$ cat src/rtl/multicycle_ctrl_if.sv
// Controller <-> datapath strobe bundle; master = controller, slave = datapath side.
// Perf counter outputs exist only when MULTICYCLE_CTRL_PERF_EN is defined.
interface multicycle_ctrl_if;
  logic [31:0] ins;
  logic        zero;
  logic        mem_ready;
  logic        i_req;
  logic        ir_we;
  logic        pc_we;
  logic [1:0]  pc_sel;
  logic        reg_write;
  logic        alu_src;
  logic [2:0]  alu_op;
  logic        mem_read;
  logic        mem_write;
  logic [1:0]  wb_sel;
  logic [2:0]  state;
  logic        illegal;
`ifdef MULTICYCLE_CTRL_PERF_EN
  logic [31:0] cyc_cnt;
  logic [31:0] ret_cnt;

  modport master (
    input  ins, zero, mem_ready,
    output i_req, ir_we, pc_we, pc_sel, reg_write, alu_src, alu_op,
           mem_read, mem_write, wb_sel, state, illegal, cyc_cnt, ret_cnt
  );
  modport slave (
    output ins, zero, mem_ready,
    input  i_req, ir_we, pc_we, pc_sel, reg_write, alu_src, alu_op,
           mem_read, mem_write, wb_sel, state, illegal, cyc_cnt, ret_cnt
  );
`else
  modport master (
    input  ins, zero, mem_ready,
    output i_req, ir_we, pc_we, pc_sel, reg_write, alu_src, alu_op,
           mem_read, mem_write, wb_sel, state, illegal
  );
  modport slave (
    output ins, zero, mem_ready,
    input  i_req, ir_we, pc_we, pc_sel, reg_write, alu_src, alu_op,
           mem_read, mem_write, wb_sel, state, illegal
  );
`endif
endinterface

$ cat src/rtl/multicycle_ctrl.sv
// Multi-cycle RV32I subset sequencer; MULTICYCLE_CTRL_PERF_EN adds cycle/retire counters.
// Zero-wait latency R/I/sw/jal 4, lw 5, beq 3; FETCH and MEM stall while mem_ready is low.
module multicycle_ctrl #(
  parameter logic [2:0] RESET_STATE = 3'd0
) (
  input  logic             clk,
  input  logic             rst,
  multicycle_ctrl_if.master bus
);

  typedef enum logic [2:0] {
    FETCH  = 3'd0,
    DECODE = 3'd1,
    EXEC   = 3'd2,
    MEM    = 3'd3,
    WB     = 3'd4,
    TRAP   = 3'd5
  } state_t;

  state_t st;
  logic   illegal_q;

  logic [6:0] opc;
  logic [6:0] f7;
  logic [2:0] f3;
  logic       f3_alu;
  logic       is_r, is_i, is_lw, is_sw, is_beq, is_jal, legal;
  logic [2:0] alu_fn;
  logic       unused_fields;

  assign opc = bus.ins[6:0];
  assign f3  = bus.ins[14:12];
  assign f7  = bus.ins[31:25];
  assign unused_fields = ^{bus.ins[24:15], bus.ins[11:7]};

  assign f3_alu = (f3 == 3'b000) || (f3 == 3'b111) || (f3 == 3'b110) || (f3 == 3'b010);
  // funct7 = 0100000 is only meaningful as sub
  assign is_r   = (opc == 7'b0110011) && f3_alu &&
                  ((f7 == 7'b0000000) || ((f7 == 7'b0100000) && (f3 == 3'b000)));
  assign is_i   = (opc == 7'b0010011) && f3_alu;
  assign is_lw  = (opc == 7'b0000011) && (f3 == 3'b010);
  assign is_sw  = (opc == 7'b0100011) && (f3 == 3'b010);
  assign is_beq = (opc == 7'b1100011) && (f3 == 3'b000);
  assign is_jal = (opc == 7'b1101111);
  assign legal  = is_r | is_i | is_lw | is_sw | is_beq | is_jal;

  always_comb begin
    case (f3)
      3'b111:  alu_fn = 3'b000;
      3'b110:  alu_fn = 3'b001;
      3'b010:  alu_fn = 3'b111;
      default: alu_fn = (is_r && f7[5]) ? 3'b110 : 3'b010;
    endcase
  end

  always_ff @(posedge clk or posedge rst) begin
    if (rst) begin
      st        <= state_t'(RESET_STATE);
      illegal_q <= 1'b0;
    end else begin
      case (st)
        FETCH:  if (bus.mem_ready) st <= DECODE;
        DECODE: begin
          if (legal) begin
            st <= EXEC;
          end else begin
            st        <= TRAP;
            illegal_q <= 1'b1;
          end
        end
        EXEC: begin
          if (is_beq)              st <= FETCH;
          else if (is_lw || is_sw) st <= MEM;
          else                     st <= WB;
        end
        MEM:    if (bus.mem_ready) st <= is_lw ? WB : FETCH;
        WB:     st <= FETCH;
        TRAP:   st <= TRAP;
        default: st <= FETCH;
      endcase
    end
  end

  logic       i_req, ir_we, pc_we, reg_write, alu_src, mem_read, mem_write;
  logic [1:0] pc_sel, wb_sel;
  logic [2:0] alu_op;

  // Strobes are forced idle while rst is held, even though st already reads FETCH.
  always_comb begin
    i_req     = 1'b0;
    ir_we     = 1'b0;
    pc_we     = 1'b0;
    pc_sel    = 2'b00;
    reg_write = 1'b0;
    alu_src   = 1'b0;
    alu_op    = 3'b010;
    mem_read  = 1'b0;
    mem_write = 1'b0;
    wb_sel    = 2'b00;
    if (!rst) begin
      case (st)
        FETCH: begin
          i_req = 1'b1;
          ir_we = bus.mem_ready;
        end
        EXEC: begin
          alu_src = is_i | is_lw | is_sw;
          if (is_beq) begin
            alu_op = 3'b110;
            pc_we  = 1'b1;
            pc_sel = bus.zero ? 2'b01 : 2'b00;
          end else if (is_r || is_i) begin
            alu_op = alu_fn;
          end
        end
        MEM: begin
          mem_read  = is_lw;
          mem_write = is_sw;
          pc_we     = is_sw && bus.mem_ready;
        end
        WB: begin
          reg_write = 1'b1;
          pc_we     = 1'b1;
          wb_sel    = is_lw ? 2'b01 : (is_jal ? 2'b10 : 2'b00);
          pc_sel    = is_jal ? 2'b10 : 2'b00;
        end
        default: ;
      endcase
    end
  end

  assign bus.i_req     = i_req;
  assign bus.ir_we     = ir_we;
  assign bus.pc_we     = pc_we;
  assign bus.pc_sel    = pc_sel;
  assign bus.reg_write = reg_write;
  assign bus.alu_src   = alu_src;
  assign bus.alu_op    = alu_op;
  assign bus.mem_read  = mem_read;
  assign bus.mem_write = mem_write;
  assign bus.wb_sel    = wb_sel;
  assign bus.state     = st;
  assign bus.illegal   = illegal_q;

`ifdef MULTICYCLE_CTRL_PERF_EN
  logic [31:0] cyc_q;
  logic [31:0] ret_q;

  always_ff @(posedge clk or posedge rst) begin
    if (rst) begin
      cyc_q <= 32'd0;
      ret_q <= 32'd0;
    end else begin
      if (st != TRAP) cyc_q <= cyc_q + 32'd1;
      if (pc_we)      ret_q <= ret_q + 32'd1;
    end
  end

  assign bus.cyc_cnt = cyc_q;
  assign bus.ret_cnt = ret_q;
`else
`endif

endmodule

$ cat src/flat_wrapper.sv
// flat-port wrapper written by rule: the top's interface ports become plain ports
module multicycle_ctrl_flat 
#(
  parameter logic [2:0] RESET_STATE = 3'd0
)
  (clk, rst, bus_ins, bus_zero, bus_mem_ready, bus_i_req, bus_ir_we, bus_pc_we, bus_pc_sel, bus_reg_write, bus_alu_src, bus_alu_op, bus_mem_read, bus_mem_write, bus_wb_sel, bus_state, bus_illegal);
  multicycle_ctrl_if bus_i ();
  input  logic clk;
  input  logic rst;
  input wire logic [$bits(bus_i.ins)-1:0] bus_ins;
  input wire logic [$bits(bus_i.zero)-1:0] bus_zero;
  input wire logic [$bits(bus_i.mem_ready)-1:0] bus_mem_ready;
  output wire logic [$bits(bus_i.i_req)-1:0] bus_i_req;
  output wire logic [$bits(bus_i.ir_we)-1:0] bus_ir_we;
  output wire logic [$bits(bus_i.pc_we)-1:0] bus_pc_we;
  output wire logic [$bits(bus_i.pc_sel)-1:0] bus_pc_sel;
  output wire logic [$bits(bus_i.reg_write)-1:0] bus_reg_write;
  output wire logic [$bits(bus_i.alu_src)-1:0] bus_alu_src;
  output wire logic [$bits(bus_i.alu_op)-1:0] bus_alu_op;
  output wire logic [$bits(bus_i.mem_read)-1:0] bus_mem_read;
  output wire logic [$bits(bus_i.mem_write)-1:0] bus_mem_write;
  output wire logic [$bits(bus_i.wb_sel)-1:0] bus_wb_sel;
  output wire logic [$bits(bus_i.state)-1:0] bus_state;
  output wire logic [$bits(bus_i.illegal)-1:0] bus_illegal;
  assign bus_i.ins = bus_ins;
  assign bus_i.zero = bus_zero;
  assign bus_i.mem_ready = bus_mem_ready;
  assign bus_i_req = bus_i.i_req;
  assign bus_ir_we = bus_i.ir_we;
  assign bus_pc_we = bus_i.pc_we;
  assign bus_pc_sel = bus_i.pc_sel;
  assign bus_reg_write = bus_i.reg_write;
  assign bus_alu_src = bus_i.alu_src;
  assign bus_alu_op = bus_i.alu_op;
  assign bus_mem_read = bus_i.mem_read;
  assign bus_mem_write = bus_i.mem_write;
  assign bus_wb_sel = bus_i.wb_sel;
  assign bus_state = bus_i.state;
  assign bus_illegal = bus_i.illegal;
  multicycle_ctrl #(.RESET_STATE(RESET_STATE)) u_core (.clk(clk), .rst(rst), .bus(bus_i));
endmodule
$ cat config.mk
export PLATFORM = ihp-sg13g2
export DESIGN_NAME = multicycle_ctrl_flat
export DESIGN_NICKNAME = d
export VERILOG_FILES = /design/src/rtl/multicycle_ctrl_if.sv /design/src/rtl/multicycle_ctrl.sv /design/src/flat_wrapper.sv
export SDC_FILE = /design/constraint.sdc
export NUM_CORES = 1
export LEC_CHECK = 0
export BUFFER_PORTS_ARGS = -buffer_cell sg13g2_buf_2
export CORE_AREA = 25 25 88 91
export CTS_CLUSTER_SIZE = 8
export DETAILED_ROUTE_END_ITERATION = 10
export DIE_AREA = 0 0 113 116
export PLACE_DENSITY = 0.51
export SYNTH_ARGS = -nofsm -noshare
export SYNTH_HDL_FRONTEND = slang
export SYNTH_SLANG_ARGS = --single-unit
$ cat constraint.sdc
create_clock -name clk -period 1.7 [get_ports clk]
set_input_delay 0.34 -clock clk [delete_from_list [all_inputs] [get_ports clk]]
set_output_delay 0.34 -clock clk [all_outputs]
set_load 0.02 [all_outputs]
Word level (Yosys, flattened, before mapping)
Cells that the tools add are included.

word-level totals
  flip-flop bits (word level) = 4
  output and inout port bits = 18

cells by class
  reductions and logical operators = 20
  mux-type cells = 36
  equality and inequality tests = 17
  bitwise operators = 8

operators with widths
  operator            count
  $mux 3              11
  $eq 7x6->1 const B  3
  $mux 1              15
  $pmux 3 s5          1
  $eq 7x7->1 const B  2
  $eq 3x3->1 const B  4
  $mux 2              6
  $eq 3x2->1 const B  3
  $logic_and 1x1->1   9
  $pmux 3 s3          1
  $eq 7x2->1 const B  1
  $eq 7x5->1 const B  1
  $logic_not 7->1     1
  $or 1x1->1          7
  $logic_not 3->1     2
  $logic_or 1x1->1    6
  $ne 2x2->1 const B  2
  $pmux 2 s2          1
  $reduce_and 2->1    2
  $eq 3x1->1 const B  1
  $pmux 1 s3          1
  $not 1->1           1

Longest topological paths before layout
Gate-level depths: netlist (run 1).

  depth in word-level cells = 13
  depth in mapped cells = 5
  gate-level depth less buffers = 5

Least setup slack after synthesis (run 1)
OpenSTA, ideal clock, no wires.

  path type = input to output
  from = in bus_ins[12]
  to = out bus_pc_we
  data arrival time = 1128 ps
  path slack = 232 ps
  stages = 4
  data required time = 1360 ps
  cells stage by stage = or4_1 nor2_1 and4_1 a21o_1

between the ends
  cells in the longest elaborated chain, start to end = 5
  elaborated cells between the ends (all ways) = 8
  those cells by class = eq/ne (1); mux (3); reduce/logical (4)

ends and longest elaborated chain
  item                                                  line                                            source
  start, declared                                       flat_wrapper.sv:10                              input wire logic [$bits(bus_i.ins)-1:0] bus_ins;
  $eq 3x2->1 / $logic_not 3->1 (equally long branches)  multicycle_ctrl.sv:42, multicycle_ctrl.sv:43
  $logic_and 1x1->1, on equally long branches           multicycle_ctrl.sv:42, multicycle_ctrl.sv:43
  $logic_and 1x1->1 / $mux 1 (equally long branches)    multicycle_ctrl.sv:119, multicycle_ctrl.sv:108
  $pmux 1 s3 (*)                                        multicycle_ctrl.sv:101                          case (st)
  $mux 1 (*)                                            multicycle_ctrl.sv:100                          if (!rst) begin
  end, declared                                         flat_wrapper.sv:15                              output wire logic [$bits(bus_i.pc_we)-1:0] bus_pc_we;

Every way passes the cells marked *; elsewhere a longest branch is shown, timed or not.

Final worst setup path (run 1)
Same ends and word-level chain as after synthesis.

==> impl_metrics.toml, run 1 <==
[run]
drv_cap = 0

[floorplanning]
tap-cell-count = 0
top_level_ports = 54
die-area_um2 = 13100
design.core.area_um2 = 4010
floorplan.initialDensity = 0.235
fp.dieW_um = 113
die_h_um = 116
rows = 17

[sta]
hold_violations = 0
pins_over_their_fanout_limit = 0
worst_slew_pin_slew_ns = 0.183
slew_violations = 0
worst_hold_slack_ns = 0.284
setup_viol = 0
skew_ns = 0.00145
post-route-period-util = 0.929
final.min_clock_period_ns = 1.58
slew_headroom = 0.927
setup_total_negative_slack_ns = 0
grt_setup_unrepaired = "false"
maxClockFrequency_mhz = 633

[clock_tree]
cts_buffer_depth = 2
clk-insertion-delay-late_ns = 0.13
ctsHoldBuffers = 0
worst_setup_hold_path_clk_slew_ns = 0.03
cts_root_buf = "sg13g2_buf_2"
cts.htree.levels = 1
cts_num_sinks = 4
cts-buffers-inserted = 3
cts_tree = "built"

[detailed_routing]
antenna_left = 0
detailroute.via_count = 696
initialDrtViolationCount = 32
drt_pass_1_iters = 4
vias_per_cell = 5.40
wl_per_instance_um = 24.3
postRouteWirelength_um = 3140
drc = 0

[placed_design]
place.detailed.hpwl_um = 2780
placed_instance_count = 124
placement.io_buffers = 38
placed_cell_area_um2 = 1310
globalplace.congestion = 0.504

[min_path]
hold_path_startpoint = "u_core.bus.illegal"
hold_path_depth = 2
hold_path.class = "reg -> reg"

[synth]
post_synth_inst_count = 83
total_standard_cell_area_after_synthesis_um2 = 942
syn_area_per_cell_um2 = 11.3
number_of_synthesized_register_bits = 4
ys_warn_count = 1
synthesis.nets = 119
synth.yosys.seq_area_share = 0.208
ys_types = 26

[power_and_ir_drop]
p_leak_nw = 166
vdd_drop_max_mv = 0.721
total_power_w = 0.000211
power.density_nw_per_um2 = 156

[setup_path]
endpoint_kind = "output pin"
type_of_element_launching_the_critical_path = "input pin"
peak_fanout_along_the_critical_path = 3
startpoint = "bus_ins[12]"
reg2reg_path_depth = 5
wp_data_required_ns = 1.36
worst-setup-path-type = "in -> out"
rr_startpoint = "u_core.bus.state[1]"
worstPathArrival_ns = 1.24

[global_route]
grt_first_pass_wirelength_um = 5050
antenna_violations_before_repair = 0
gr-total-overflow = 0
largest_net_degree_at_the_start_of_global_routing = 9
via_count_of_the_first_global_routing_pass = 773
track_usage = 0.0344

[outcome]
run_status = "finished clean"

[final_layout]
layout.filler_cells = 299
final_net_count = 167
antenna_cells = 0
drive_gt1_frac = 0.357
layout.cells.most_common = "sg13g2_buf_2"
postLayoutCellArea_um2 = 1360
layoutNonFillerInstCount = 129
highest_count_cells_in_the_layout_ignoring_fill_and_taps = "sg13g2_buf_2 (41), sg13g2_nor2_1 (11), sg13g2_nor2b_1 (8)"
area_growth_pct = 44.1
==> logic make-up (layout without fill, tap and decap cells) <==
| logic type | after synthesis | count (layout) | synth area share |
|---|---|---|---|
| flops | 4 | 4 | 0.208 |
| compound gates | 16 | 16 | 0.171 |
| buf+inv | 5 | 51 | 0.0328 |
| simple gates | 58 | 58 | 0.588 |
==> report_power, final <==
| part | internal (W) | switching (W) | total (W) |
|---|---|---|---|
| clock | 0.0000344 | 0.0000228 | 0.0000573 |
| sequential | 0.000117 | 0 | 0.000117 |
| combinational | 0.0000187 | 0.0000184 | 0.0000371 |
==> cell usage after synthesis <==
| cell type | count | area [µm²] |
|---|---|---|
| sg13g2_nor2_1 | 11 | 79.8 |
| sg13g2_nor2b_1 | 8 | 72.6 |
| sg13g2_nand2_1 | 7 | 50.8 |
| sg13g2_o21ai_1 | 6 | 54.4 |
| sg13g2_a21oi_1 | 5 | 45.4 |
| sg13g2_nand2b_1 | 5 | 45.4 |
| sg13g2_nor3_1 | 5 | 45.4 |
| sg13g2_and2_1 | 4 | 36.3 |
| sg13g2_dfrbpq_1 | 4 | 196 |
| sg13g2_inv_1 | 3 | 16.3 |
| sg13g2_nand4_1 | 3 | 32.7 |
| sg13g2_a21o_1 | 2 | 25.4 |
| sg13g2_a22oi_1 | 2 | 21.7 |
| sg13g2_buf_1 | 2 | 14.5 |
| sg13g2_nor4_1 | 2 | 21.8 |
| sg13g2_or2_1 | 2 | 18.1 |
| sg13g2_or2_2 | 2 | 21.8 |
| sg13g2_or4_1 | 2 | 29.0 |
| sg13g2_a221oi_1 | 1 | 14.5 |
| sg13g2_and3_1 | 1 | 12.7 |
| sg13g2_and4_1 | 1 | 14.5 |
| sg13g2_nand3_1 | 1 | 9.07 |
| sg13g2_nand3b_1 | 1 | 12.7 |
| sg13g2_nor3_2 | 1 | 16.3 |
| sg13g2_nor4_2 | 1 | 21.8 |
| sg13g2_or3_1 | 1 | 12.7 |
==> sequential cells by signal, summed over array words and instances, names as in the netlist <==
name,count
u_core.bus.illegal,1
u_core.bus.state,3
==> critical path: stages <==
cell,delay (ns)
sg13g2_buf_2,0.07
sg13g2_or4_1,0.21
sg13g2_or2_2,0.14
sg13g2_nor4_2,0.20
sg13g2_or2_1,0.12
sg13g2_a21o_1,0.07
sg13g2_buf_2,0.10
==> routing by layer <==
| layer | vias up | wire length (µm) | global-route usage |
|---|---|---|---|
| Metal5 | - | 0 | 0 |
| Metal4 | 0 | 80 | 0 |
| Metal3 | 11 | 1340 | 0.0552 |
| Metal2 | 295 | 1720 | 0.0851 |
| Metal1 | 390 | - | - |
==> timing repair <==
action	4_1_cts	5_1_grt
endpoints found under the setup margin	0	1
setup buffers	0	2
gates resized for setup	0	0
==> layout make-up <==
| cell class | instances | area, µm² | share of cell area |
|---|---|---|---|
| multi-input cells | 74 | 715 | 0.527 |
| repair buffers | 45 | 403 | 0.297 |
| flip-flops and latches | 4 | 196 | 0.144 |
| clock buffers | 3 | 27.2 | 0.0201 |
| inverters | 3 | 16.3 | 0.0120 |
==> worst paths after layout <==
check	end	slack (ns)
hold reg to reg	u_core.bus.illegal	0.28
hold / removal	u_core.bus.illegal	0.28
setup reg to reg	u_core.bus.state[0]	0.80
setup / recovery	bus_pc_we	0.12
min in group asynchronous	u_core.bus.illegal	0.53
max in group asynchronous	u_core.bus.state[1]	1.15
==> through the flow <==
step           worst slack, ns   util
6_report                 0.121  0.338
5_1_grt                0.00426  0.338
4_1_cts                 0.0871  0.333
3_5_place_dp            0.0956  0.326
3_3_place_gp             0.121  0.326
2_1_floorplan            0.232      -
No activity file was read; power rests on OpenSTA's default activity.
==> run 2, diff against run 1 <==
Clock period 1.7 ns to 1.9 ns, I/O delays scaled along.
==> run 2 against run 1 <==
  * Final cell count decreased by 4.7%
  * Wire length is 2.3% lower
  * Sequential share of layout area up 0.56 points
  * Clock power fell by 5.4%
  * Sequential power is 10% lower
  * Critical path type unchanged
  * Highest routed layer unchanged
==> impl_metrics.toml, run 2 (same netlist as run 1, synthesis figures left out) <==
[final_layout]
drive_gt1_frac = 0.366
final_net_count = 161
multi_input_comb_area_um2 = 715
highest_count_cells_in_the_layout_ignoring_fill_and_taps = "sg13g2_buf_2 (41), sg13g2_nor2_1 (11), sg13g2_nor2b_1 (8)"
antenna_cells = 0
layout.filler_cells = 291
postLayoutCellArea_um2 = 1310
area_growth_pct = 38.7
final_core_utilization = 0.326
largest_register_ff_count = 3
layout.area.seq_um2 = 196
layout.cells.most_common = "sg13g2_buf_2"

[detailed_routing]
postRouteWirelength_um = 3060
vias_per_cell = 5.46
detailroute.via_count = 672
wl_per_instance_um = 24.9
drt_pass_1_iters = 4
antenna_left = 0
initialDrtViolationCount = 47
drc = 0

[power_and_ir_drop]
power.density_nw_per_um2 = 146
swShare = 0.207
comb_power_share = 0.169
internal-power_w = 0.000152
switchingPower_w = 0.0000395
p_clk_frac = 0.284
p_leak_nw = 170
power.sequential.fraction = 0.547
vdd_drop_max_mv = 0.172

[sta]
setup_viol = 0
worst_hold_slack_ns = 0.281
skew_ns = 0.00144
post-route-period-util = 0.892
worst_slew_pin_slew_ns = 0.218
pins_over_their_fanout_limit = 0
slew_headroom = 0.913
setup_total_negative_slack_ns = 0
hold_violations = 0
slew_violations = 0
maxClockFrequency_mhz = 590
grt_setup_unrepaired = "false"
final.min_clock_period_ns = 1.69

[global_route]
antenna_violations_before_repair = 0
gr-total-overflow = 0
largest_net_degree_at_the_start_of_global_routing = 9
via_count_of_the_first_global_routing_pass = 736
grt_first_pass_wirelength_um = 4680
track_usage = 0.0330

[floorplanning]
fp.dieW_um = 113
tap-cell-count = 0
top_level_ports = 54
die_h_um = 116
design.core.area_um2 = 4010
rows = 17
floorplan.initialDensity = 0.235
die-area_um2 = 13100

[min_path]
hold_path_depth = 2
hold_path.class = "reg -> reg"

[clock_tree]
ctsHoldBuffers = 0
clk-insertion-delay-late_ns = 0.14
cts-buffers-inserted = 3
post_cts.repair.setup_buffers = 0
cts_num_sinks = 4
cts_buffer_depth = 2
cts_root_buf = "sg13g2_buf_2"
cts_tree = "built"
post_cts_resized = 0
cts.htree.levels = 1
worst_setup_hold_path_clk_slew_ns = 0.03

[setup_path]
peak_fanout_along_the_critical_path = 4
reg2reg_to = "u_core.bus.state[0]"
endpoint_kind = "output pin"
reg2reg_path_depth = 5
worst-setup-path-type = "in -> out"
worst-r2r-setup-slack_ns = 1.01
type_of_element_launching_the_critical_path = "input pin"
timing.critical_path.to = "bus_pc_we"
wp_data_required_ns = 1.52
startpoint = "bus_ins[12]"
worstPathArrival_ns = 1.31
rr_startpoint = "u_core.bus.state[0]"

[placed_design]
placed_cell_area_um2 = 1280
place.detailed.hpwl_um = 2710
globalplace.congestion = 0.504
placement.io_buffers = 38

[outcome]
run_status = "finished clean"

[run]
drv_cap = 0
## run 2: metal layers
metal   up-vias  track usage  share of wire  wire length (µm)
Metal3        4       0.0521           0.44              1340
Metal2      290       0.0830           0.56              1720
Metal4        0            0         0.0029                 9
Metal1      378            -              -                 -
Metal5        -            0              0                 0
## run 2: how the worst min path moves through the flow
stage / startpoint / to / slack [ns]
after floorplan: u_core.bus.illegal / u_core.bus.illegal / 0.32
after global placement: u_core.bus.illegal / u_core.bus.illegal / 0.27
after detailed placement: u_core.bus.illegal / u_core.bus.illegal / 0.27
after CTS: u_core.bus.illegal / u_core.bus.illegal / 0.28
after global routing: u_core.bus.illegal / u_core.bus.illegal / 0.30
final: u_core.bus.illegal / u_core.bus.illegal / 0.28
## run 2: worst max-delay path: stages
cell,delay (ns)
sg13g2_buf_2,0.07
sg13g2_or4_1,0.25
sg13g2_or2_2,0.15
sg13g2_nor4_2,0.19
sg13g2_or2_1,0.11
sg13g2_a21o_1,0.07
sg13g2_buf_2,0.10
## run 2: final cells by class
| cell class | instances | area share |
|---|---|---|
| multi-input combinational | 74 | 0.547 |
| sequential | 4 | 0.150 |
| inverter | 3 | 0.0125 |
| timing repair buffer | 39 | 0.269 |
| clock buffer | 3 | 0.0208 |
## run 2: metrics by stage
| stage | instances | power [W] | worst slack, ns |
|---|---|---|---|
| after global routing | 123 | 0.000202 | 0.116 |
| after floorplan | 83 | 0.000117 | 0.352 |
| after CTS | 123 | 0.000191 | 0.200 |
| after detailed placement | 120 | 0.000138 | 0.201 |
| after global placement | 120 | 0.000137 | 0.200 |
| final | 123 | 0.000191 | 0.205 |
## run 2: power groups by stage
| stage | sequential [W] | clock (W) | combinational (W) |
|---|---|---|---|
| after detailed placement | 0.000106 | 0 | 0.0000322 |
| after global routing | 0.000104 | 0.0000618 | 0.0000361 |
| after global placement | 0.000106 | 0 | 0.0000313 |
| after CTS | 0.000105 | 0.0000542 | 0.0000322 |
| after floorplan | 0.000106 | 0 | 0.0000114 |
| final | 0.000105 | 0.0000542 | 0.0000324 |
==> run 3, diff against run 2 <==
Settings changed: GPL_ROUTABILITY_DRIVEN set to 0, PLACE_DENSITY 0.51 to 0.5.
==> run 3 against run 2 <==
  * Sequential share of layout area stayed put
  * Clock power shrank 8.5%
  * Sequential cell count unchanged
  * Worst setup slack worse by 0.021 ns
==> impl_metrics.toml, run 3 (same netlist as run 1, synthesis figures left out) <==
[sta]
skew_ns = 0.00147
slew_headroom = 0.907
maxClockFrequency_mhz = 583
setup_viol = 0
final.min_clock_period_ns = 1.72
worst_hold_slack_ns = 0.281
pins_over_their_fanout_limit = 0
grt_setup_unrepaired = "false"
setup_total_negative_slack_ns = 0
post-route-period-util = 0.903
postLayoutSetupSlackWorst_ns = 0.184
worst_slew_pin_slew_ns = 0.233
hold_violations = 0
slew_violations = 0

[floorplanning]
fp.dieW_um = 113
rows = 17
floorplan.initialDensity = 0.235
tap-cell-count = 0
die_h_um = 116
design.core.area_um2 = 4010
die-area_um2 = 13100
top_level_ports = 54

[global_route]
track_usage = 0.0322
via_count_of_the_first_global_routing_pass = 749
gr-total-overflow = 0
antenna_violations_before_repair = 0
largest_net_degree_at_the_start_of_global_routing = 9
grt_first_pass_wirelength_um = 4650

[setup_path]
type_of_element_launching_the_critical_path = "input pin"
peak_fanout_along_the_critical_path = 4
worst-setup-path-type = "in -> out"
endpoint_kind = "output pin"
worstPathArrival_ns = 1.34
wp_data_required_ns = 1.52

[final_layout]
postLayoutCellArea_um2 = 1310
layout.filler_cells = 290
layout.cells.most_common = "sg13g2_buf_2"
largest_register_ff_count = 3
antenna_cells = 0
drive_gt1_frac = 0.366
final_net_count = 161
area_growth_pct = 38.7
layoutNonFillerInstCount = 123
highest_count_cells_in_the_layout_ignoring_fill_and_taps = "sg13g2_buf_2 (41), sg13g2_nor2_1 (11), sg13g2_nor2b_1 (8)"

[clock_tree]
cts_buffer_depth = 2
cts.htree.levels = 1
cts-buffers-inserted = 3
post_cts.repair.setup_buffers = 0
cts_tree = "built"
clk-insertion-delay-late_ns = 0.13
post_cts_resized = 0
cts_root_buf = "sg13g2_buf_2"
ctsHoldBuffers = 0
worst_setup_hold_path_clk_slew_ns = 0.03
cts_num_sinks = 4

[outcome]
run_status = "finished clean"

[placed_design]
placement.io_buffers = 38
pre_cts_ws_ns = 0.182
placed_instance_count = 120
placed_cell_area_um2 = 1280
place.detailed.hpwl_um = 2700

[detailed_routing]
vias_per_cell = 5.46
wl_per_instance_um = 24.2
antenna_left = 0
detailroute.via_count = 672
drc = 0
drt_pass_1_iters = 4
postRouteWirelength_um = 2980
initialDrtViolationCount = 32

[run]
drv_cap = 0

[min_path]
hold_path.class = "reg -> reg"

[power_and_ir_drop]
p_leak_nw = 172
vdd_drop_max_mv = 0.726
power.density_nw_per_um2 = 143
run 3: worst paths after layout:
check | from | slack, ns | cells after the start | endpoint
worst max-delay path | bus_ins[14] | 0.18 | 7 | bus_pc_we
worst min-delay path | u_core.bus.illegal | 0.28 | 2 | u_core.bus.illegal
worst max register to register | u_core.bus.state[0] | 1.02 | 5 | u_core.bus.state[0]
worst min register to register | u_core.bus.illegal | 0.28 | 2 | u_core.bus.illegal
max in group asynchronous | rst | 1.31 | 2 | u_core.bus.state[2]
min in group asynchronous | rst | 0.57 | 2 | u_core.bus.state[0]
run 3: per-stage QoR:
stage / total power [W] / utilization
global route: 0.000195 / 0.326
floorplan: 0.000117 / -
CTS: 0.000187 / 0.326
global placement: 0.000137 / 0.319
finish: 0.000187 / 0.326
detailed placement: 0.000138 / 0.319
run 3: cell type report:
class                   instances  area [µm²]  area share
flip-flops and latches          4         196       0.150
multi-input cells              74         715       0.547
inverters                       3        16.3      0.0125
repair buffers                 39         352       0.269
clock buffers                   3        27.2      0.0208
run 3: worst max-delay path, stage by stage:
cell           delay [ns]
sg13g2_buf_2         0.07
sg13g2_or4_1         0.25
sg13g2_or2_2         0.15
sg13g2_nor4_2        0.20
sg13g2_or2_1         0.12
sg13g2_a21o_1        0.07
sg13g2_buf_2         0.10
run 3: power by group:
group / switching, W / internal, W
clock network: 0.0000187 / 0.0000307
registers: 0 / 0.000105
logic: 0.0000163 / 0.0000161
run 3: per-layer routing:
layer	global-route usage	up-vias	part of all wire	wire length, µm
Metal2	0.0809	291	0.57	1710
Metal4	0	0	0.0037	11
Metal5	0	-	0	0
Metal3	0.0507	4	0.42	1260
Metal1	-	377	-	-
